This design was run with a modified .lib file in place of the original IHP SG13G2 PDK's. Gate delays, capacitances and power were changed (see the excerpt below), so these are not the results of the original IHP SG13G2. The PDK's .lef, .gds and wire RC files are unchanged.

[config.mk]
export PLATFORM = ihp-sg13g2
export DESIGN_NAME = sr_drive_controller
export DESIGN_NICKNAME = d
export VERILOG_FILES = /design/src/rtl/sr_ctrl_pkg.sv /design/src/rtl/sr_debounce.sv /design/src/rtl/sr_drive_controller.sv
export SDC_FILE = /design/constraint.sdc
export NUM_CORES = 1
export LEC_CHECK = 0
export BUFFER_PORTS_ARGS = -buffer_cell sg13g2_buf_2
export CAP_MARGIN = 20
export CORE_MARGIN = 24
export CORE_UTILIZATION = 34
export DETAILED_ROUTE_END_ITERATION = 6
export GPL_TIMING_DRIVEN = 0
export HOLD_SLACK_MARGIN = 0.03
export LIB_FILES = /design/modified/sg13g2_stdcell_typ_1p20V_25C.lib
export PLACE_DENSITY = 0.59
export SYNTH_ARGS = -nofsm -noshare
export SYNTH_HDL_FRONTEND = slang
export SYNTH_SLANG_ARGS = --single-unit
[constraint.sdc]
create_clock -name Clk -period 0.8 [get_ports Clk]
set_clock_uncertainty 0.1 [all_clocks]
set_input_delay 0.08 -clock Clk [delete_from_list [all_inputs] [get_ports Clk]]
set_output_delay 0.08 -clock Clk [all_outputs]
set_load 0.01 [all_outputs]
[src/rtl/sr_ctrl_pkg.sv]
`default_nettype none
// ============================================================================
// Module      : sr_ctrl_pkg
// Description : Shared definitions for the SR drive controller: FSM state
//               encoding, counter width and parameter default values.
// Revision    : 1.0 - initial release
// ============================================================================
package sr_ctrl_pkg;

    // Controller states, explicitly encoded on two bits.
    typedef enum logic [1:0] {
        ST_IDLE  = 2'd0,
        ST_PULSE = 2'd1,
        ST_CHECK = 2'd2,
        ST_FAULT = 2'd3
    } state_t;

    // Default parameter values.
    localparam int unsigned c_DEBOUNCE_DEF = 4;
    localparam int unsigned c_PULSE_W_DEF  = 2;
    localparam int unsigned c_TIMEOUT_DEF  = 8;

    // Shared pulse/timeout counter width (covers TIMEOUT up to 255).
    localparam int unsigned c_CNT_W = 8;

endpackage
`default_nettype wire

[src/rtl/sr_debounce.sv]
`default_nettype none
// ============================================================================
// Module      : sr_debounce
// Description : Two-flop synchronizer followed by a debouncer. The debounced
//               level follows the synchronized input only after the two have
//               differed on DEBOUNCE consecutive edges. A one-cycle rise
//               pulse marks each 0->1 change of the debounced level.
// Revision    : 1.0 - initial release
// Ports       : clk_i  - clock
//               rst_i  - synchronous active-high reset
//               req_i  - asynchronous request level
//               rise_o - one-cycle pulse on debounced 0->1 transition
// ============================================================================
module sr_debounce
    import sr_ctrl_pkg::*;
#(
    parameter int unsigned DEBOUNCE = c_DEBOUNCE_DEF
) (
    input  logic clk_i,
    input  logic rst_i,
    input  logic req_i,
    output logic rise_o
);

    localparam logic [3:0] c_TERM = 4'(DEBOUNCE - 1);

    logic       sync1_q;
    logic       sync2_q;
    logic       level_q;
    logic       rise_q;
    logic [3:0] cnt_q;

    always_ff @(posedge clk_i) begin
        if (rst_i) begin
            sync1_q <= 1'b0;
            sync2_q <= 1'b0;
            level_q <= 1'b0;
            rise_q  <= 1'b0;
            cnt_q   <= 4'd0;
        end else begin
            sync1_q <= req_i;
            sync2_q <= sync1_q;
            rise_q  <= 1'b0;
            // Any edge where the input agrees with the debounced level
            // restarts the stability count, so the count never wraps.
            if (sync2_q == level_q) begin
                cnt_q <= 4'd0;
            end else if (cnt_q == c_TERM) begin
                level_q <= sync2_q;
                rise_q  <= sync2_q;
                cnt_q   <= 4'd0;
            end else begin
                cnt_q <= cnt_q + 4'd1;
            end
        end
    end

    assign rise_o = rise_q;

endmodule
`default_nettype wire

[src/rtl/sr_drive_controller.sv]
`default_nettype none
// ============================================================================
// Module      : sr_drive_controller
// Description : Debounces set/clear request levels and drives a downstream SR
//               flip-flop with a fixed-width S or R pulse, then waits for the
//               flip-flop's Q to confirm the new value. Missing confirmation
//               within TIMEOUT cycles latches a fault until acknowledged.
// Revision    : 1.0 - initial release
// Ports       : Clk      - clock
//               Rst      - synchronous active-high reset
//               SetReq   - asynchronous set request level
//               ClrReq   - asynchronous clear request level
//               ErrClr   - fault acknowledge
//               Q_fb     - Q of downstream flip-flop (same clock domain)
//               S, R     - set / reset drive pulses
//               Busy     - controller not idle
//               Done     - one-cycle confirmed-completion pulse
//               Conflict - one-cycle pulse on simultaneous set and clear
//               Err      - high while faulted
// ============================================================================
module sr_drive_controller
    import sr_ctrl_pkg::*;
#(
    parameter int unsigned DEBOUNCE = c_DEBOUNCE_DEF,
    parameter int unsigned PULSE_W  = c_PULSE_W_DEF,
    parameter int unsigned TIMEOUT  = c_TIMEOUT_DEF
) (
    input  logic Clk,
    input  logic Rst,
    input  logic SetReq,
    input  logic ClrReq,
    input  logic ErrClr,
    input  logic Q_fb,
    output logic S,
    output logic R,
    output logic Busy,
    output logic Done,
    output logic Conflict,
    output logic Err
);

    localparam logic [c_CNT_W-1:0] c_PULSE_TERM   = c_CNT_W'(PULSE_W - 1);
    localparam logic [c_CNT_W-1:0] c_TIMEOUT_TERM = c_CNT_W'(TIMEOUT - 1);

    logic               set_ev;
    logic               clr_ev;
    state_t             state_q,    state_d;
    logic [c_CNT_W-1:0] cnt_q,      cnt_d;
    logic               target_q,   target_d;
    logic               s_q,        s_d;
    logic               r_q,        r_d;
    logic               busy_q,     busy_d;
    logic               done_q,     done_d;
    logic               conflict_q, conflict_d;
    logic               err_q,      err_d;

    sr_debounce #(.DEBOUNCE(DEBOUNCE)) u_set_db (
        .clk_i  (Clk),
        .rst_i  (Rst),
        .req_i  (SetReq),
        .rise_o (set_ev)
    );

    sr_debounce #(.DEBOUNCE(DEBOUNCE)) u_clr_db (
        .clk_i  (Clk),
        .rst_i  (Rst),
        .req_i  (ClrReq),
        .rise_o (clr_ev)
    );

    always_comb begin
        state_d    = state_q;
        cnt_d      = cnt_q;
        target_d   = target_q;
        done_d     = 1'b0;
        conflict_d = 1'b0;
        case (state_q)
            ST_IDLE: begin
                cnt_d = '0;
                if (set_ev && clr_ev) begin
                    conflict_d = 1'b1;
                end else if (set_ev) begin
                    state_d  = ST_PULSE;
                    target_d = 1'b1;
                end else if (clr_ev) begin
                    state_d  = ST_PULSE;
                    target_d = 1'b0;
                end
            end
            ST_PULSE: begin
                if (cnt_q == c_PULSE_TERM) begin
                    state_d = ST_CHECK;
                    cnt_d   = '0;
                end else begin
                    cnt_d = cnt_q + 1'b1;
                end
            end
            ST_CHECK: begin
                if (Q_fb == target_q) begin
                    state_d = ST_IDLE;
                    done_d  = 1'b1;
                    cnt_d   = '0;
                end else if (cnt_q == c_TIMEOUT_TERM) begin
                    state_d = ST_FAULT;
                    cnt_d   = '0;
                end else begin
                    cnt_d = cnt_q + 1'b1;
                end
            end
            ST_FAULT: begin
                if (ErrClr) begin
                    state_d = ST_IDLE;
                end
            end
            default: begin
                state_d = ST_IDLE;
            end
        endcase

        // Outputs are decoded from the next state so they are registered
        // alongside it; S and R are mutually exclusive by target.
        s_d    = (state_d == ST_PULSE) &&  target_d;
        r_d    = (state_d == ST_PULSE) && !target_d;
        busy_d = (state_d != ST_IDLE);
        err_d  = (state_d == ST_FAULT);
    end

    always_ff @(posedge Clk) begin
        if (Rst) begin
            state_q    <= ST_IDLE;
            cnt_q      <= '0;
            target_q   <= 1'b0;
            s_q        <= 1'b0;
            r_q        <= 1'b0;
            busy_q     <= 1'b0;
            done_q     <= 1'b0;
            conflict_q <= 1'b0;
            err_q      <= 1'b0;
        end else begin
            state_q    <= state_d;
            cnt_q      <= cnt_d;
            target_q   <= target_d;
            s_q        <= s_d;
            r_q        <= r_d;
            busy_q     <= busy_d;
            done_q     <= done_d;
            conflict_q <= conflict_d;
            err_q      <= err_d;
        end
    end

    assign S        = s_q;
    assign R        = r_q;
    assign Busy     = busy_q;
    assign Done     = done_q;
    assign Conflict = conflict_q;
    assign Err      = err_q;

endmodule
`default_nettype wire

[ihp-sg13g2_excerpts/config.mk]
# From ihp-sg13g2/config.mk (excerpt)
# The design's config.mk overrides what is set with ?=.
export DONT_USE_CELLS += \
sg13g2_lgcp_1 \
sg13g2_sighold \
sg13g2_slgcp_1 \
sg13g2_dfrbp_2
export IO_PLACER_V ?= Metal2
export IO_PLACER_H ?= Metal3
export MIN_ROUTING_LAYER    ?= Metal2
export MAX_ROUTING_LAYER    ?= Metal5
[ihp-sg13g2_excerpts/tech.lef]
# From ihp-sg13g2/lef/sg13g2_tech.lef (excerpt)
LAYER Metal2
  TYPE ROUTING ;
  DIRECTION VERTICAL ;
  PITCH 0.48 ;
  WIDTH 0.20 ;
END Metal2
LAYER Metal3
  TYPE ROUTING ;
  DIRECTION HORIZONTAL ;
  PITCH 0.42 ;
  WIDTH 0.20 ;
END Metal3
LAYER Metal4
  TYPE ROUTING ;
  DIRECTION VERTICAL ;
  PITCH 0.48 ;
  WIDTH 0.20 ;
END Metal4
LAYER Metal5
  TYPE ROUTING ;
  DIRECTION HORIZONTAL ;
  PITCH 0.42 ;
  WIDTH 0.20 ;
END Metal5
# From ihp-sg13g2/lef/sg13g2_stdcell.lef (excerpt)
SITE CoreSite
  CLASS CORE ;
  SIZE 0.48 BY 3.78 ;
END CoreSite
[ihp-sg13g2_excerpts/setRC.tcl]
# From ihp-sg13g2/setRC.tcl (excerpt)
# kohm/um and pF/um, for estimates until the routed wires are extracted.
set_layer_rc -layer Metal2 -resistance 2.53519E-03 -capacitance 1.69121E-04
set_layer_rc -layer Metal3 -resistance 1.54329E-03 -capacitance 1.82832E-04
set_layer_rc -layer Metal4 -resistance 6.31424E-04 -capacitance 1.66454E-04
set_layer_rc -layer Metal5 -resistance 6.84051E-04 -capacitance 8.57431E-05
set_wire_rc -signal -resistance 2.07259E-03 -capacitance 1.73072E-04
set_wire_rc -clock -resistance 2.48603E-03 -capacitance 1.44812E-04
[ihp-sg13g2_excerpts/modified/cells.lib]
/* modified .lib: these are not the original PDK's values */
/* Excerpt of the modified library that the flow read. Cells: for some kinds of gate, the type with
   the most instances after synthesis of the first run. It also covers part of the worst setup path
   after layout of the first run. Some of that path's arcs have their delay table, with only the
   index points near the path's slews and loads. Where several tables fit an arc's edges, the
   slowest sets its delay; tables that set no delay on this path are left out. The other tables are
   samples, cut to their first index points. Everything else is left out. */
/* /design/modified/sg13g2_stdcell_typ_1p20V_25C.lib (modified) */
library (sg13g2_stdcell_typ_1p20V_25C) {
  delay_model : table_lookup;
  capacitive_load_unit (1,pf);
  leakage_power_unit : "1pW";
  time_unit : "1ns";
  voltage_unit : "1V";
  input_threshold_pct_fall : 50;
  input_threshold_pct_rise : 50;
  nom_voltage : 1.2;
  output_threshold_pct_fall : 50;
  output_threshold_pct_rise : 50;
  slew_lower_threshold_pct_fall : 20;
  slew_lower_threshold_pct_rise : 20;
  slew_upper_threshold_pct_fall : 80;
  slew_upper_threshold_pct_rise : 80;
  power_lut_template (POWER_7x7ds1) {
    variable_1 : input_transition_time;
    variable_2 : total_output_net_capacitance;
  }
  lu_table_template (TIMING_DELAY_7x7ds1) {
    variable_1 : input_net_transition;
    variable_2 : total_output_net_capacitance;
  }
  power_lut_template (passive_POWER_7x1ds1) {
    variable_1 : input_transition_time;
  }
  cell (sg13g2_a21oi_1) {
    area : 9.072;
    cell_leakage_power : 88.1473;
    pin (Y) {
      direction : "output";
      function : "!((A1*A2)+B1)";
      max_capacitance : 0.3;
      internal_power () {
        related_pin : "B1";
        rise_power (POWER_7x7ds1) {
          index_1 ("0.0186, 0.0966, 0.174");
          index_2 ("0.001, 0.0234");
          values ( \
            "0.00390246, 0.00468108", \
            "0.00379902, 0.00424802", \
            "0.004067, 0.00411481" \
          );
        }
      }
    }
    pin (A1) {
      direction : "input";
      capacitance : 0.00334545;
    }
    pin (A2) {
      direction : "input";
      capacitance : 0.00338493;
    }
    pin (B1) {
      direction : "input";
      capacitance : 0.0031949;
    }
  }
  cell (sg13g2_a221oi_1) {
    area : 14.5152;
    pin (Y) {
      direction : "output";
      function : "!((A1*A2)+(B1*B2)+C1)";
      max_capacitance : 0.3;
      timing () {
        related_pin : "B2";
        timing_sense : negative_unate;
        timing_type : combinational;
        when : "(A1 * !A2 * B1 * !C1)";
        cell_rise (TIMING_DELAY_7x7ds1) {
          index_1 ("0.0186, 0.0966");
          index_2 ("0.001, 0.0234");
          values ( \
            "0.105189, 0.300762", \
            "0.133542, 0.330838" \
          );
        }
      }
    }
    pin (A1) {
      direction : "input";
      capacitance : 0.00329287;
    }
    pin (A2) {
      direction : "input";
      capacitance : 0.00333274;
    }
    pin (B1) {
      direction : "input";
      capacitance : 0.00324623;
    }
    pin (B2) {
      direction : "input";
      capacitance : 0.00335285;
    }
    pin (C1) {
      direction : "input";
      capacitance : 0.00317005;
    }
  }
  cell (sg13g2_and2_1) {
    area : 9.072;
    cell_leakage_power : 158.251;
    pin (X) {
      direction : "output";
      function : "(A*B)";
      max_capacitance : 0.3;
      timing () {
        related_pin : "A";
        timing_sense : positive_unate;
        timing_type : combinational;
        cell_rise (TIMING_DELAY_7x7ds1) {
          index_1 ("0.0186, 0.0966, 0.174");
          index_2 ("0.001, 0.0234, 0.039");
          values ( \
            "0.0424304, 0.0864525, 0.114422", \
            "0.0630318, 0.107677, 0.135598", \
            "0.076551, 0.121725, 0.149791" \
          );
        }
      }
    }
    pin (A) {
      direction : "input";
      capacitance : 0.00233916;
    }
    pin (B) {
      direction : "input";
      capacitance : 0.00233323;
    }
  }
  cell (sg13g2_buf_2) {
    area : 9.072;
    cell_leakage_power : 196.069;
    pin (X) {
      direction : "output";
      function : "A";
      max_capacitance : 0.6;
      timing () {
        related_pin : "A";
        timing_sense : positive_unate;
        timing_type : combinational;
        cell_rise (TIMING_DELAY_7x7ds1) {
          index_1 ("0.0186, 0.0966, 0.174");
          index_2 ("0.001, 0.0468");
          values ( \
            "0.0426119, 0.0959135", \
            "0.0710664, 0.125189", \
            "0.0894771, 0.144726" \
          );
        }
      }
    }
    pin (A) {
      direction : "input";
      capacitance : 0.00343123;
    }
  }
  cell (sg13g2_dfrbpq_1) {
    area : 48.9888;
    cell_leakage_power : 387.992;
    pin (Q) {
      direction : "output";
      function : "IQ";
      max_capacitance : 0.3;
      timing () {
        related_pin : "CLK";
        timing_sense : non_unate;
        timing_type : rising_edge;
        cell_fall (TIMING_DELAY_7x7ds1) {
          index_1 ("0.0186, 0.0966");
          index_2 ("0.0234, 0.039, 0.0648");
          values ( \
            "0.104559, 0.121866, 0.150429", \
            "0.123426, 0.140801, 0.16935" \
          );
        }
      }
    }
    pin (CLK) {
      direction : "input";
      capacitance : 0.00360058;
      internal_power () {
        rise_power (passive_POWER_7x1ds1) {
          index_1 ("0.0186, 0.0966");
          values ( \
            "0.0127038, 0.0122596" \
          );
        }
      }
    }
    pin (D) {
      direction : "input";
      capacitance : 0.00184551;
    }
    pin (RESET_B) {
      direction : "input";
      capacitance : 0.00661266;
    }
    ff (IQ,IQN) {
      clear : "RESET_B'";
      clocked_on : "CLK";
      next_state : "D";
    }
  }
  cell (sg13g2_inv_1) {
    area : 5.4432;
    cell_leakage_power : 49.1425;
    pin (Y) {
      direction : "output";
      function : "!(A)";
      max_capacitance : 0.3;
      timing () {
        related_pin : "A";
        timing_sense : negative_unate;
        timing_type : combinational;
        cell_rise (TIMING_DELAY_7x7ds1) {
          index_1 ("0.0186, 0.0966");
          index_2 ("0.001, 0.0234, 0.039");
          values ( \
            "0.0191252, 0.0789541, 0.119167", \
            "0.0370451, 0.118462, 0.160278" \
          );
        }
      }
    }
    pin (A) {
      direction : "input";
      capacitance : 0.00324022;
    }
  }
  cell (sg13g2_mux2_1) {
    area : 18.144;
    cell_leakage_power : 216.778;
    pin (X) {
      direction : "output";
      function : "(!S*A0)+(S*A1)";
      max_capacitance : 0.3;
      timing () {
        related_pin : "A0";
        timing_sense : positive_unate;
        timing_type : combinational;
        cell_rise (TIMING_DELAY_7x7ds1) {
          index_1 ("0.0186, 0.0966, 0.174");
          index_2 ("0.001, 0.0234");
          values ( \
            "0.043547, 0.0824729", \
            "0.0631221, 0.102231", \
            "0.0764428, 0.116044" \
          );
        }
      }
    }
    pin (A0) {
      direction : "input";
      capacitance : 0.00342008;
    }
    pin (A1) {
      direction : "input";
      capacitance : 0.00354807;
    }
    pin (S) {
      direction : "input";
      capacitance : 0.00621188;
    }
  }
  cell (sg13g2_nand2_1) {
    area : 7.2576;
    cell_leakage_power : 88.5577;
    pin (Y) {
      direction : "output";
      function : "!(A*B)";
      max_capacitance : 0.3;
      timing () {
        related_pin : "A";
        timing_sense : negative_unate;
        timing_type : combinational;
        cell_rise (TIMING_DELAY_7x7ds1) {
          index_1 ("0.0186, 0.0966, 0.174");
          index_2 ("0.001, 0.0234");
          values ( \
            "0.013858, 0.0529848", \
            "0.0266604, 0.0790029", \
            "0.0330494, 0.0996179" \
          );
        }
      }
    }
    pin (A) {
      direction : "input";
      capacitance : 0.00256848;
    }
    pin (B) {
      direction : "input";
      capacitance : 0.00265053;
    }
  }
  cell (sg13g2_nor2_1) {
    area : 7.2576;
    cell_leakage_power : 63.8511;
    pin (Y) {
      direction : "output";
      function : "!(A+B)";
      max_capacitance : 0.3;
      internal_power () {
        related_pin : "B";
        rise_power (POWER_7x7ds1) {
          index_1 ("0.0186, 0.0966");
          index_2 ("0.001, 0.0234");
          values ( \
            "0.00210409, 0.00249764", \
            "0.00202551, 0.00225905" \
          );
        }
      }
    }
    pin (A) {
      direction : "input";
      capacitance : 0.00380085;
    }
    pin (B) {
      direction : "input";
      capacitance : 0.00364882;
    }
  }
  cell (sg13g2_nor3_1) {
    area : 9.072;
    pin (Y) {
      direction : "output";
      function : "!(A+B+C)";
      max_capacitance : 0.3;
      timing () {
        related_pin : "B";
        timing_sense : negative_unate;
        timing_type : combinational;
        cell_fall (TIMING_DELAY_7x7ds1) {
          index_1 ("0.0966, 0.174");
          index_2 ("0.001, 0.0234, 0.039");
          values ( \
            "0.0399818, 0.0888588, 0.11464", \
            "0.0513979, 0.114268, 0.144464" \
          );
        }
      }
    }
    pin (A) {
      direction : "input";
      capacitance : 0.00376372;
    }
    pin (B) {
      direction : "input";
      capacitance : 0.00377783;
    }
    pin (C) {
      direction : "input";
      capacitance : 0.00362345;
    }
  }
  cell (sg13g2_o21ai_1) {
    area : 9.072;
    cell_leakage_power : 92.4472;
    pin (Y) {
      direction : "output";
      function : "!((A1+A2)*B1)";
      max_capacitance : 0.3;
      timing () {
        related_pin : "A1";
        timing_sense : negative_unate;
        timing_type : combinational;
        cell_rise (TIMING_DELAY_7x7ds1) {
          index_1 ("0.0186, 0.0966, 0.174");
          index_2 ("0.001, 0.0234, 0.039");
          values ( \
            "0.0387681, 0.129704, 0.191971", \
            "0.055302, 0.148499, 0.21093", \
            "0.0660527, 0.164584, 0.227243" \
          );
        }
      }
    }
    pin (A1) {
      direction : "input";
      capacitance : 0.00330412;
    }
    pin (A2) {
      direction : "input";
      capacitance : 0.00327379;
    }
    pin (B1) {
      direction : "input";
      capacitance : 0.00314544;
    }
  }
  cell (sg13g2_or2_1) {
    area : 9.072;
    cell_leakage_power : 73.5328;
    pin (X) {
      direction : "output";
      function : "(A+B)";
      max_capacitance : 0.3;
    }
    pin (A) {
      direction : "input";
      capacitance : 0.00214781;
    }
    pin (B) {
      direction : "input";
      capacitance : 0.00199849;
    }
  }
  cell (sg13g2_or4_1) {
    area : 14.5152;
    pin (X) {
      direction : "output";
      function : "(A+B+C+D)";
      max_capacitance : 0.3;
      timing () {
        related_pin : "C";
        timing_sense : positive_unate;
        timing_type : combinational;
        cell_fall (TIMING_DELAY_7x7ds1) {
          index_1 ("0.0186, 0.0966");
          index_2 ("0.001, 0.0234");
          values ( \
            "0.0847814, 0.128967", \
            "0.0978512, 0.142363" \
          );
        }
      }
    }
    pin (A) {
      direction : "input";
      capacitance : 0.00225143;
    }
    pin (B) {
      direction : "input";
      capacitance : 0.00217252;
    }
    pin (C) {
      direction : "input";
      capacitance : 0.00214402;
    }
    pin (D) {
      direction : "input";
      capacitance : 0.00207259;
    }
  }
  cell (sg13g2_or4_2) {
    area : 16.3296;
    pin (X) {
      direction : "output";
      function : "(A+B+C+D)";
      max_capacitance : 0.6;
      timing () {
        related_pin : "A";
        timing_sense : positive_unate;
        timing_type : combinational;
        cell_fall (TIMING_DELAY_7x7ds1) {
          index_1 ("0.0186, 0.0966, 0.174");
          index_2 ("0.001, 0.0468");
          values ( \
            "0.118169, 0.171887", \
            "0.13152, 0.185141", \
            "0.141475, 0.195267" \
          );
        }
      }
    }
    pin (A) {
      direction : "input";
      capacitance : 0.00223409;
    }
    pin (B) {
      direction : "input";
      capacitance : 0.00217076;
    }
    pin (C) {
      direction : "input";
      capacitance : 0.00214324;
    }
    pin (D) {
      direction : "input";
      capacitance : 0.00206891;
    }
  }
  cell (sg13g2_tiehi) {
    area : 7.2576;
    cell_leakage_power : 51.0982;
    pin (L_HI) {
      direction : "output";
      function : "1";
    }
  }
  cell (sg13g2_xor2_1) {
    area : 14.5152;
    cell_leakage_power : 166.335;
    pin (X) {
      direction : "output";
      function : "(A^B)";
      max_capacitance : 0.3;
      timing () {
        related_pin : "A";
        timing_sense : non_unate;
        timing_type : combinational;
        cell_rise (TIMING_DELAY_7x7ds1) {
          index_1 ("0.0186, 0.0966, 0.174");
          index_2 ("0.001, 0.0234, 0.039");
          values ( \
            "0.0305376, 0.0991468, 0.146137", \
            "0.0454166, 0.116359, 0.163502", \
            "0.054522, 0.130848, 0.178385" \
          );
        }
      }
    }
    pin (A) {
      direction : "input";
      capacitance : 0.00494093;
    }
    pin (B) {
      direction : "input";
      capacitance : 0.00441662;
    }
  }
}
# results with the modified .lib
; After elaboration in Yosys (flattened, before gate mapping)
; Index checks and enable logic that the tools add are counted.
[word_totals]
mem_bits_rw = 0
input_bits = 6
latch_bits = 0
output_inout_bits = 6
romBits = 0
elab_cells = 73
memories = 0
ff_bits = 33
[classes]
bitwise_logic = 6
shift = 0
n_lt_le_gt_ge = 0
mul = 0
addsub = 3
n_reduce_logical = 15
n_eq_ne = 12
n_mux = 18
div_mod_pow = 0
[op_table]
columns = operator, n
row1 = two-way mux 8 bit, 3
row2 = case mux 8 bit (3 select lines), 1
row3 = two-way mux 2 bit, 7
row4 = OR reduction 3 bit, 4
row5 = adder 4 x 1 -> 4 bit (second input constant), 2
row6 = adder 8 x 1 -> 8 bit (second input constant), 1
row7 = == test 4 x 2 -> 1 bit (second input constant), 2
row8 = == test 8 x 1 -> 1 bit (second input constant), 1
row9 = == test 8 x 3 -> 1 bit (second input constant), 1
row10 = case mux 2 bit (4 select lines), 1
row11 = == test 2 bit (second input constant), 3
row12 = two-way mux 1 bit, 6
row13 = NOT 1 bit, 6
row14 = == test 2 x 1 -> 1 bit (second input constant), 2
row15 = AND reduction 2 bit, 2
row16 = OR reduction 2 bit, 2
row17 = == test 1 bit, 3
row18 = logical AND 1 bit, 3
row19 = nonzero test 3 bit, 1
row20 = zero test 2 bit, 1
row21 = nonzero test 2 bit, 1
row22 = zero test 1 bit, 1

; Longest topological paths before layout
; Gate-level depths: netlist of the first run.
[logic_depth]
word_depth = 6
ltp_mapped = 5
depth_no_buf = 4

; Hierarchy
; Synthesis of the first run repeated with hierarchy kept, for this count alone.
[unflattened]
hier_cells = 164
hier_area_um2 = 2895.7
[modules_own_cells]
columns = mod, cells_each, area_each_um2, n_inst, seq_area_each_um2
row1 = sr_drive_controller, 102, 1658.3, 1, 832.8
row2 = sr_debounce, 31, 618.7, 2, 391.9

; Worst setup path before layout of the first run
; Ideal clock, no wire load.
[synth_path]
kind = register to register
from = reg cnt_q[5]
to = reg cnt_q[1]
path_stages_with_launch = 5
t_arrival_ns = 0.507
setup_slack_ns = 0.133
path_cell_list = dfrbpq_1 -> or4_2 -> or4_1 -> a221oi_1 -> nor3_1
[synth_between]
elab_chain_len = 4
[synth_rtl]
columns = element, line
row1 = "start, declared", sr_drive_controller.sv:48  ; logic [c_CNT_W-1:0] cnt_q, cnt_d;
row2 = "start signal, assigned", sr_drive_controller.sv:141  ; cnt_q <= cnt_d;
row3 = == test 8 x 3 -> 1 bit, sr_drive_controller.sv:103  ; end else if (cnt_q == c_TIMEOUT_TERM) begin
row4 = two-way mux 8 bit, sr_drive_controller.sv:103
row5 = two-way mux 8 bit, sr_drive_controller.sv:99  ; if (Q_fb == target_q) begin
row6 = case mux 8 bit (3 select lines) (*), sr_drive_controller.sv:77  ; case (state_q)
; Mark *: on every way between the ends. The rest lies on a longest branch, timed or not.
; A chain may end at the register's enable or synchronous reset.

; Final worst setup path of the first run
; Ends and elaborated chain as after synthesis.

; The excerpt's cells in the synthesized netlist of the first run
[synth_cell_usage]
columns = cell, n, total_area_um2
row1 = dfrbpq_1, 33, 1616.6
row2 = nor2_1, 14, 101.6
row3 = nand2_1, 12, 87.1
row4 = a21oi_1, 10, 90.7
row5 = inv_1, 9, 49.0
row6 = and2_1, 7, 63.5
row7 = nor3_1, 7, 63.5
row8 = xor2_1, 6, 87.1
row9 = o21ai_1, 6, 54.4
row10 = a221oi_1, 3, 43.5
row11 = or2_1, 3, 27.2
row12 = mux2_1, 2, 36.3
row13 = buf_2, 2, 18.1
row14 = or4_2, 1, 16.3
row15 = or4_1, 1, 14.5
row16 = tiehi, 1, 7.3
row17 = other types (15), 43, 486.2
row18 = all cells, 160, 2863.1

; Slew, load and delay along the final worst setup path of the first run
; Extracted parasitics: loads include the wires, and delays are computed at the effective capacitance, not at the whole load.
[layout_path_start]
kind = register to register
launch_clk_at_ns = 0.1751
[layout_arcs]
columns = cell, pins, edges, wire_delay_in_ns, input_transition_ns, load_pF, cell_delay_ns, out_arrival_ns
row1 = dfrbpq_1, CLK -> Q, rise -> fall, 0.0000, 0.0343, 0.0282, 0.1135, 0.2886
row2 = or4_2, A -> X, fall -> fall, 0.0003, 0.0461, 0.0075, 0.1304, 0.4194
row3 = or4_1, C -> X, fall -> fall, 0.0000, 0.0300, 0.0154, 0.1149, 0.5343
row4 = a221oi_1, B2 -> Y, fall -> rise, 0.0002, 0.0420, 0.0076, 0.1714, 0.7059
row5 = nor3_1, B -> Y, rise -> fall, 0.0001, 0.1562, 0.0037, 0.0558, 0.7619
[layout_path_end]
t_arrival_ns = 0.7619
t_required_ns = 0.8156
setup_slack_ns = 0.0537

# results with the modified .lib
==> results of run 1 <==
==> power by group <==
| part | switching [mW] | internal (mW) | total [mW] |
|---|---|---|---|
| clock | 0.476 | 0.656 | 1.13 |
| sequential | 0.00407 | 2.58 | 2.59 |
| combinational | 0.0498 | 0.0454 | 0.0952 |
==> path summary, 6_finish.rpt <==
kind / endpoint / startpoint / slack, ps
max: cnt_q[1] / cnt_q[5] / 50
max reg2reg: cnt_q[1] / cnt_q[5] / 50
min: u_clr_db.sync2_q / u_clr_db.sync1_q / 40
min reg2reg: u_clr_db.sync2_q / u_clr_db.sync1_q / 40
==> flip-flops by register name, indices dropped and copies added (netlist names), 2 cells and up <==
| register | cells |
|---|---|
| cnt_q | 8 |
| u_clr_db.cnt_q | 4 |
| u_set_db.cnt_q | 4 |
| state_q | 2 |
==> layout make-up <==
class	count	area, sq um	share of cell area, %
sequential	33	1620	45.0
multi-input combinational	113	1160	32.3
timing repair buffer	29	307	8.54
tie	33	240	6.67
clock buffer	16	194	5.41
inverter	9	49.0	1.37
buffer	3	25.4	0.708
==> metal layers <==
layer   vias up  GRT usage (%)  routed length [um]  part of all wire (%)
Metal5        -              0                   0                     0
Metal4        0              0                  95                   2.2
Metal3       23           5.12                1860                    44
Metal2      517           8.55                2280                    54
Metal1      695              -                   -                     -
==> stage by stage <==
step,hold slack (ps),util [%],std cells
4_1_cts,36.9,44.5,231
2_1_floorplan,21.6,-,192
3_3_place_gp,35.4,40.1,203
3_5_place_dp,36.3,40.5,207
6_report,39.0,45.0,236
5_1_grt,45.3,45.0,236
==> synthesized netlist by cell type, drive strengths merged <==
cell type	n	area, sq um
dfrbpq	33	1620
nor2	14	102
nand2	13	98.0
a21oi	10	90.7
inv	9	49.0
and2	7	63.5
nor3	7	63.5
nor2b	6	54.4
o21ai	6	54.4
xor2	6	87.1
a21o	5	63.5
nand3	5	45.4
buf	4	32.7
nand2b	4	36.3
nand4	4	43.5
nor4	4	54.4
xnor2	4	58.1
a221oi	3	43.5
and4	3	43.5
or2	3	27.2
mux2	2	36.3
or3	2	25.4
or4	2	30.8
a22oi	1	10.8
and3	1	12.7
nand3b	1	12.7
tiehi	1	7.26
==> cell families (layout without fill, tap and decap cells) <==
group,after synthesis,in the layout
XOR/XNOR,10,10
AO/OA/AOI/OAI,25,25
other,1,33
flip-flops,33,33
AND/OR/NAND/NOR,76,76
multiplexers,2,2
buffers and inverters,13,57
==> repair_timing <==
item | in CTS | in global routing
gates resized for setup | 0 | 2
hold buffers | 8 | 1
endpoints found under the hold margin | 13 | 2
endpoints found under the setup margin | 0 | 8
setup buffers | 0 | 6
==> summary.md, run 1 <==
| Metric | Value |
|---|---|
| Layout fillers | 496 |
| P per Cell Area | 1060 nW/um^2 |
| CP max stage cell | a221oi_1 |
| Most frequent cells in the layout | dfrbpq_1 (33), tiehi (33), buf_2 (22) |
| Routed WL | 4240 um |
| Worst skew pair latency | 180 ps |
| Syn Area/Cell | 17.9 sq um |
| N_taps | 0 |
| Final worst setup slack | 53.7 ps |
| RSZ-0062 raised after global routing | no |
| WL per Instance | 18.0 um |
| Tmin final | about 750 ps |
| Post-route cell area | 3590 sq um |
| All-Layer GR Usage | between 3 and 4% |
| Status | finished clean |
| Placed Area | between 3000 and 4000 sq um |
| Post-synthesis xor/xnor area fraction | 5.07% |
| R2R depth | 4 |
| Die height | between 100 and 150 um |
| Post-synthesis sequential area ratio | 56.5% |
| Slew margin rel. | between 90 and 100% |
| Detailed Route Iter0 Violations | 73 |
| WP data arrival | between 700 and 800 ps |
| Worst hold stages | 1 |
| Longest Clk Path Bufs | 2 |
| Clock Pin Slew Worst Setup and Hold Paths | roughly 30 ps |
| Initial antenna violation count | 0 |
| Gate Count Post-Synth | 160 |
| Peak VDD IR | 0.00711 V |
| CP Depth | 4 |
| Vias | 1235 |
| Die width | 140 um |
| Largest net degree at the start of global routing | 9 |
| TritonCTS clock tree | done |
| Kind of critical path | flop to flop |
| Main combinational cell family by area after synthesis | simple AND/OR/NAND/NOR gates |
| Initial Util | 35.9% |
| Req. time, crit path | 820 ps |
| First-pass GRT wire length | 7130 um |
| # rows | 23 |
| Fin crit share | a little over 90% |
| CP bufs+invs | 0 |
| Final hold viol count | 0 |
| Clk root buf | buf_4 |
| Total CTS buffers | 9 |
| # diodes | 0 |
| Max-slew violations | 0 |
| Fraction of layout cells with a size suffix above 1 | 14.4% |
| Port bufs | 11 |
| Tot Pwr | around 3.8 mW |
| Critical Path Max Stage Delay | 170 ps |
| Layout area overhead | 25.3% |
| Final ANT Viol Nets | 0 |
| Post-place setup slack | roughly 28 ps |
| Core Box Area | roughly 8000 sq um |
| H-tree depth | 3 |
| Crit-path cells | or4_2, or4_1, a221oi_1, nor3_1 |
| Highest clock rate | 1340 MHz |
| Mux cell area share after synthesis | 1.27% |
| Clk sinks | 33 |
| Post-synthesis compound-gate area fraction | 9.19% |
| Top Ports | 12 |
| RD Place Congestion | 0.479 |
| Unique masters post-synth | 31 |
| Worst Tran Pin Value | approximately 200 ps |
| Syn. warnings | 1 |
| Seq cells post-synth | 33 |
| Post-detail-place hpwl | 2950 um |
| Mapped cell area | 2860 sq um |
| GRT overflow | 0 |
| Max-fanout violation count | 0 |
| Setup TNS | 0 ps |
| Setup crit end kind | flop |
| Layout net count | approximately 240 |
| Vias/cell | ~5.2 |
| Largest delay share family, worst path | simple AND/OR/NAND/NOR gates |
| Pleak | about 250 nW |
| CP Max Fanout | 6 |
| Vias in the first global route | roughly 1300 |
| Endpoints failing setup | 0 |
| # DRC | 0 |
| Kind of start point of the critical path | flop |
| HP Class | flop to flop |
| Simple-gate share of the synthesized area | 24.9% |
| Die area | 19500 sq um |
| Max Cap Violations | 0 |
| Pre-antenna DRT Iters | 4 |
(Power assumes the default switching activity.)
==> run 2, diff against run 1 <==
- RECOVER_POWER: unset -> 100
# results with the modified .lib
==> run 2 against run 1 <==
  * Flip-flop and latch count did not move
  * First-iteration DRC count fell by 5.5%
  * Die area did not move
  * Final cell count did not move
  * Register-to-register slack barely moved
==> summary.md, run 2 (synthesis results as in run 1) <==
| Metric | Value |
|---|---|
| Worst Setup SP | cnt_q[5] |
| Die height | 140 um (unchanged) |
| Initial antenna violation count | 0 (unchanged) |
| Max-slew violations | 0 (unchanged) |
| WP data arrival | 760 ps (about the same) |
| RD Place Congestion | 0.479 (unchanged) |
| P per Cell Area | 1070 nW/um^2 (+0.41%) |
| Total CTS buffers | 9 (unchanged) |
| Worst hold stages | 1 (unchanged) |
| Final hold viol count | 0 (unchanged) |
| Core Box Area | 7970 sq um (unchanged) |
| Pre-antenna DRT Iters | 4 (unchanged) |
| Req. time, crit path | 820 ps (about the same) |
| Setup TNS | 0 ps (unchanged) |
| HP Class | flop to flop |
| GRT overflow | 0 (unchanged) |
| Wire length on Metal2 | 2270 um (-0.35%) |
| Post-detail-place hpwl | 2950 um (unchanged) |
| Initial Util | 35.9% (unchanged) |
| Pleak | 252 nW (about the same) |
| R2R depth | 4 (unchanged) |
| Reg-to-reg startpoint | cnt_q[5] |
| Crit path capture | cnt_q[1] |
| Post-place setup slack | 28.0 ps (unchanged) |
| Die width | 140 um (unchanged) |
| Biggest register | cnt_q |
| Clock Pin Slew Worst Setup and Hold Paths | 30 ps (about the same) |
| Largest registers | cnt_q: 8 flops, u_clr_db.cnt_q: 4 flops, u_set_db.cnt_q: 4 flops |
| Most frequent cells in the layout | dfrbpq_1 (33), tiehi (33), buf_1 (17) |
| Peak VDD IR | 0.00712 V (+0.14%) |
| FF-to-FF End | cnt_q[1] |
| Highest clock rate | 1340 MHz (about the same) |
| Fin crit share | 93.3% (about the same) |
| Die area | 19500 sq um (unchanged) |
| Fraction of layout cells with a size suffix above 1 | 11.0% (-3.4 points) |
| # DRC | 0 (unchanged) |
| Layout fillers | 499 (+0.60%) |
| Tmin final | 746 ps (-0.0846 ps) |
| Vias | 1233 (-0.16%) |
| Min Hold Slack | 39.0 ps (unchanged) |
| Setup crit end kind | flop |
| Status | finished clean |
| All-Layer GR Usage | 3.32% (unchanged) |
| Endpoints failing setup | 0 (unchanged) |
| Slew margin rel. | 92.4% (+0.24 points) |
| Layout area overhead | 24.8% |
| Max Cap Violations | 0 (unchanged) |
| Clk root buf | buf_4 |
| Worst Tran Pin Value | 190 ps (-6.08 ps) |
| Largest net degree at the start of global routing | 9 (unchanged) |
| Metal3 wire length | 1860 um (+0.11%) |
| Vias in the first global route | 1267 (unchanged) |
| RSZ-0062 raised after global routing | no |
| Vias/cell | 5.22 (-0.16%) |
| Routed wl Metal4 | 95 um (unchanged) |
| Final ANT Viol Nets | 0 (unchanged) |
| TritonCTS clock tree | done |
| Largest register FFs | 8 (unchanged) |
| # rows | 23 (unchanged) |
| Port bufs | 11 (unchanged) |
| WL per Instance | 17.9 um (-0.17%) |
| Kind of critical path | flop to flop |
| Worst skew pair latency | 180 ps (about the same) |
| H-tree depth | 3 (unchanged) |
| First-pass GRT wire length | 7130 um (unchanged) |
| Reg2reg setup slack | 50 ps (about the same) |
| Top Ports | 12 (unchanged) |
| Kind of start point of the critical path | flop |
| N_taps | 0 (unchanged) |
| Longest Clk Path Bufs | 2 (unchanged) |
| Routed WL | 4230 um (-0.17%) |
| Clk sinks | 33 (unchanged) |
| Detailed Route Iter0 Violations | 69 (-5.5%) |
| Reg area | 1620 sq um (unchanged) |
| Final worst setup slack | 53.8 ps (+0.0846 ps) |
| Tot Pwr | 3.81 mW (about the same) |
| CP Max Fanout | 6 (unchanged) |
| Multi-input gate area | 1160 sq um (unchanged) |
| Max-fanout violation count | 0 (unchanged) |
| Layout net count | 237 (unchanged) |
| # diodes | 0 (unchanged) |
run 2: cell count changes in the layout (fill, tap and decap cells not counted):
cell | previous run | this run
buf_2 | 22 | 14
buf_1 | 9 | 17
run 2: repair_timing:
action	4_1_cts	5_1_grt
endpoints found under the setup margin	0	8
hold endpoints to repair	13	2
hold buffers	8	1
resized for setup	0	2
setup buffers	0	6
run 2: cell type report:
class | instances | area share [%]
clock buffer | 16 | 5.43
timing repair buffer | 29 | 8.22
buffer | 3 | 0.660
tie | 33 | 6.70
inverter | 9 | 1.37
sequential | 33 | 45.2
multi-input combinational | 113 | 32.4
run 2: per-layer routing:
layer   share of wire (%)  global-route usage (%)  vias up
Metal5                  0                       0        -
Metal4                2.2                       0        0
Metal3                 44                    5.12       23
Metal2                 54                    8.55      515
Metal1                  -                       -      695
run 2: power by group:
| part | switching (mW) | total [mW] | internal, mW |
|---|---|---|---|
| clock | 0.477 | 1.13 | 0.656 |
| sequential | 0.00407 | 2.59 | 2.58 |
| combinational | 0.0497 | 0.0945 | 0.0448 |
run 2: stage by stage:
stage / std cells / utilization, % / instance area (sq um)
floorplan: 192 / - / 3100
global placement: 203 / 40.1 / 3200
detailed placement: 207 / 40.5 / 3220
CTS: 231 / 44.5 / 3550
global route: 236 / 44.8 / 3570
finish: 236 / 44.8 / 3570
run 2: worst max-delay path, stage by stage, from the launching register on:
cell and delay, ps:
dfrbpq_1 110, or4_2 130, or4_1 110, a221oi_1 170, nor3_1 60
run 2: worst min path at each step:
stage	slack, ps	to	from
6_report	40	u_clr_db.sync2_q	u_clr_db.sync1_q
5_1_grt	50	u_clr_db.sync2_q	u_clr_db.sync1_q
4_1_cts	40	Done	Q_fb
3_5_place_dp	40	u_set_db.sync2_q	u_set_db.sync1_q
3_3_place_gp	40	u_clr_db.sync2_q	u_clr_db.sync1_q
2_1_floorplan	20	target_q	Rst
==> run 3, diff against run 2 <==
- REMOVE_ABC_BUFFERS: unset -> 1
# results with the modified .lib
==> run 3 against run 2 <==
  * Final cell count decreased by 4.7%
  * Critical endpoint is now state_q[0]
  * Cell area shrank 3.2%
  * Flip-flop and latch count is the same
==> summary.md, run 3 (synthesis results as in run 1) <==
| Metric | Value |
|---|---|
| Setup crit end kind | flop |
| Die height | 140 um (unchanged) |
| FF-to-FF End | state_q[0] |
| Top Ports | 12 (unchanged) |
| R2R depth | 4 (unchanged) |
| RSZ-0062 raised after global routing | no |
| TritonCTS clock tree | done |
| Layout area overhead | 20.8% |
| Highest clock rate | 1350 MHz (+0.80%) |
| Worst skew pair latency | 170 ps (about the same) |
| Status | finished clean |
| Reg-to-reg startpoint | cnt_q[5] |
| Vias/cell | 5.20 (-0.39%) |
| Routed WL | 3960 um (-6.4%) |
| Vias in the first global route | 1177 (-7.1%) |
| Routed wl Metal4 | 118 um (+24%) |
| CP max stage cell | nor4_1 |
| Largest register FFs | 8 (unchanged) |
| Tmin final | 740 ps (-5.89 ps) |
| Max-slew violations | 0 (unchanged) |
| Placed Area | 3210 sq um (-0.56%) |
| Most frequent cells in the layout | dfrbpq_1 (33), tiehi (33), nor2_1 (14), buf_2 (14), nand2_1 (12) |
| WP data arrival | 750 ps (about the same) |
| Fin crit share | 92.5% (-0.74 points) |
| Hold EP | u_set_db.sync1_q |
| All-Layer GR Usage | 3.08% (-0.23 points) |
| Layout fillers | 506 (+1.4%) |
| # DRC | 0 (unchanged) |
| Post-route cell area | 3460 sq um (-3.2%) |
| GRT overflow | 0 (unchanged) |
| Layout net count | 226 (-4.6%) |
| Clk root buf | buf_4 |
| RD Place Congestion | 0.474 (-1.0%) |
| Endpoints failing setup | 0 (unchanged) |
| Final ANT Viol Nets | 0 (unchanged) |
| Top layer used by detailed routing | Metal4 |
| Biggest register | cnt_q |
| Initial antenna violation count | 0 (unchanged) |
| Die width | 140 um (unchanged) |
| Metal3 wire length | 1790 um (-3.7%) |
| Slew margin rel. | 92.2% (-0.20 points) |
| Reg2reg setup slack | 60 ps (about the same) |
| Longest Clk Path Bufs | 2 (unchanged) |
| H-tree depth | 3 (unchanged) |
| P per Cell Area | 1100 nW/um^2 (+3.1%) |
| Final core occ | 43.4% (-1.5 points) |
| Port bufs | 11 (unchanged) |
| Worst hold stages | 3 (+2) |
| Max Cap Violations | 0 (unchanged) |
| Initial Util | 35.9% (unchanged) |
| # rows | 23 (unchanged) |
| Post-place setup slack | -192 ps (-221 ps) |
| N_taps | 0 (unchanged) |
| Largest registers | cnt_q: 8 flops, u_clr_db.cnt_q: 4 flops, u_set_db.cnt_q: 4 flops |
| Vias | 1171 (-5.0%) |
| Pre-antenna DRT Iters | 4 (unchanged) |
| Crit-path cells | or4_2, nor4_1, a21oi_1, or2_1 |
| WL per Instance | 17.6 um (-1.8%) |
| Kind of critical path | flop to flop |
| Kind of start point of the critical path | flop |
| Die area | 19500 sq um (unchanged) |
| Fraction of layout cells with a size suffix above 1 | 11.6% (+0.54 points) |
| Final hold viol count | 0 (unchanged) |
| # diodes | 0 (unchanged) |
| Clk sinks | 33 (unchanged) |
| Worst Tran Pin Value | 195 ps (+5.10 ps) |
| Peak VDD IR | 0.00498 V (-30%) |
| Core Box Area | 7970 sq um (unchanged) |
| First-pass GRT wire length | 6650 um (-6.7%) |
| Largest net degree at the start of global routing | 9 (unchanged) |
| Start point of the worst hold path | Rst |
| CP Max Fanout | 6 (unchanged) |
| Post-detail-place hpwl | 2970 um (+0.62%) |
| Pleak | 255 nW (+1.2%) |
| Max-fanout violation count | 0 (unchanged) |
| Final worst setup slack | 59.7 ps (+5.89 ps) |
| HP Class | input pin to flop |
| Detailed Route Iter0 Violations | 46 (-33%) |
| Req. time, crit path | 810 ps (about the same) |
| Clock Pin Slew Worst Setup and Hold Paths | 30 ps (about the same) |
| Critical Path Max Stage Delay | 180 ps (about the same) |
| Wire length on Metal2 | 2050 um (-9.9%) |
| Total CTS buffers | 9 (unchanged) |
## run 3: changes by cell type in the layout (fill, tap and decap cells not counted), sizes merged
cell         delta
buf             -7
dlygate4sd3     -4
## run 3: per-layer routing
metal,vias to the layer above,GRT usage [%]
Metal3,15,5.03
Metal5,-,0
Metal4,0,0
Metal1,675,-
Metal2,481,7.60
## run 3: metrics by stage
| step | power [mW] | TNS, ps | hold slack (ps) | cells |
|---|---|---|---|---|
| after CTS | 3.84 | 0 | 37.3 | 225 |
| after global routing | 3.92 | 0 | 42.0 | 225 |
| after global placement | 2.67 | -5.63 | 35.5 | 199 |
| final | 3.80 | 0 | 33.5 | 225 |
| after floorplan | 2.65 | 0 | 10.7 | 188 |
| after detailed placement | 2.68 | -2100 | 37.4 | 205 |
## run 3: worst max path at each step
stage	endpoint	from	slack, ps
floorplan	cnt_q[1]	cnt_q[5]	130
global placement	state_q[0]	Rst	-6
detailed placement	state_q[0]	Rst	-190
CTS	state_q[0]	Rst	20
global route	state_q[0]	Rst	0.6
finish	state_q[0]	cnt_q[5]	60
## run 3: layout make-up
class                      instances  area, sq um  area share [%]
sequential                        33         1620            46.7
inverter                           9         49.0            1.42
multi-input combinational        113         1160            33.5
tie                               33          240            6.93
clock buffer                      16          194            5.61
timing repair buffer              21          201            5.82
## run 3: critical path: cells and delay by family (launching register included)
kind | cells | cell delay, ps
AND/OR/NAND/NOR | 3 | 360
flip-flops | 1 | 110
AO/OA/AOI/OAI | 1 | 100
## run 3: timing repair
item / in CTS / in global routing
resized for setup: 1 / 1
hold buffers: 4 / 0
endpoints found under the setup margin: 1 / 4
endpoints found under the hold margin: 7 / 0
pin swaps: 0 / 0
setup buffers: 0 / 0
## run 3: power breakdown
part | switching [mW] | total, mW | internal [mW]
Combinational | 0.0465 | 0.0813 | 0.0347
Sequential | 0.00420 | 2.59 | 2.58
Clock | 0.479 | 1.14 | 0.656
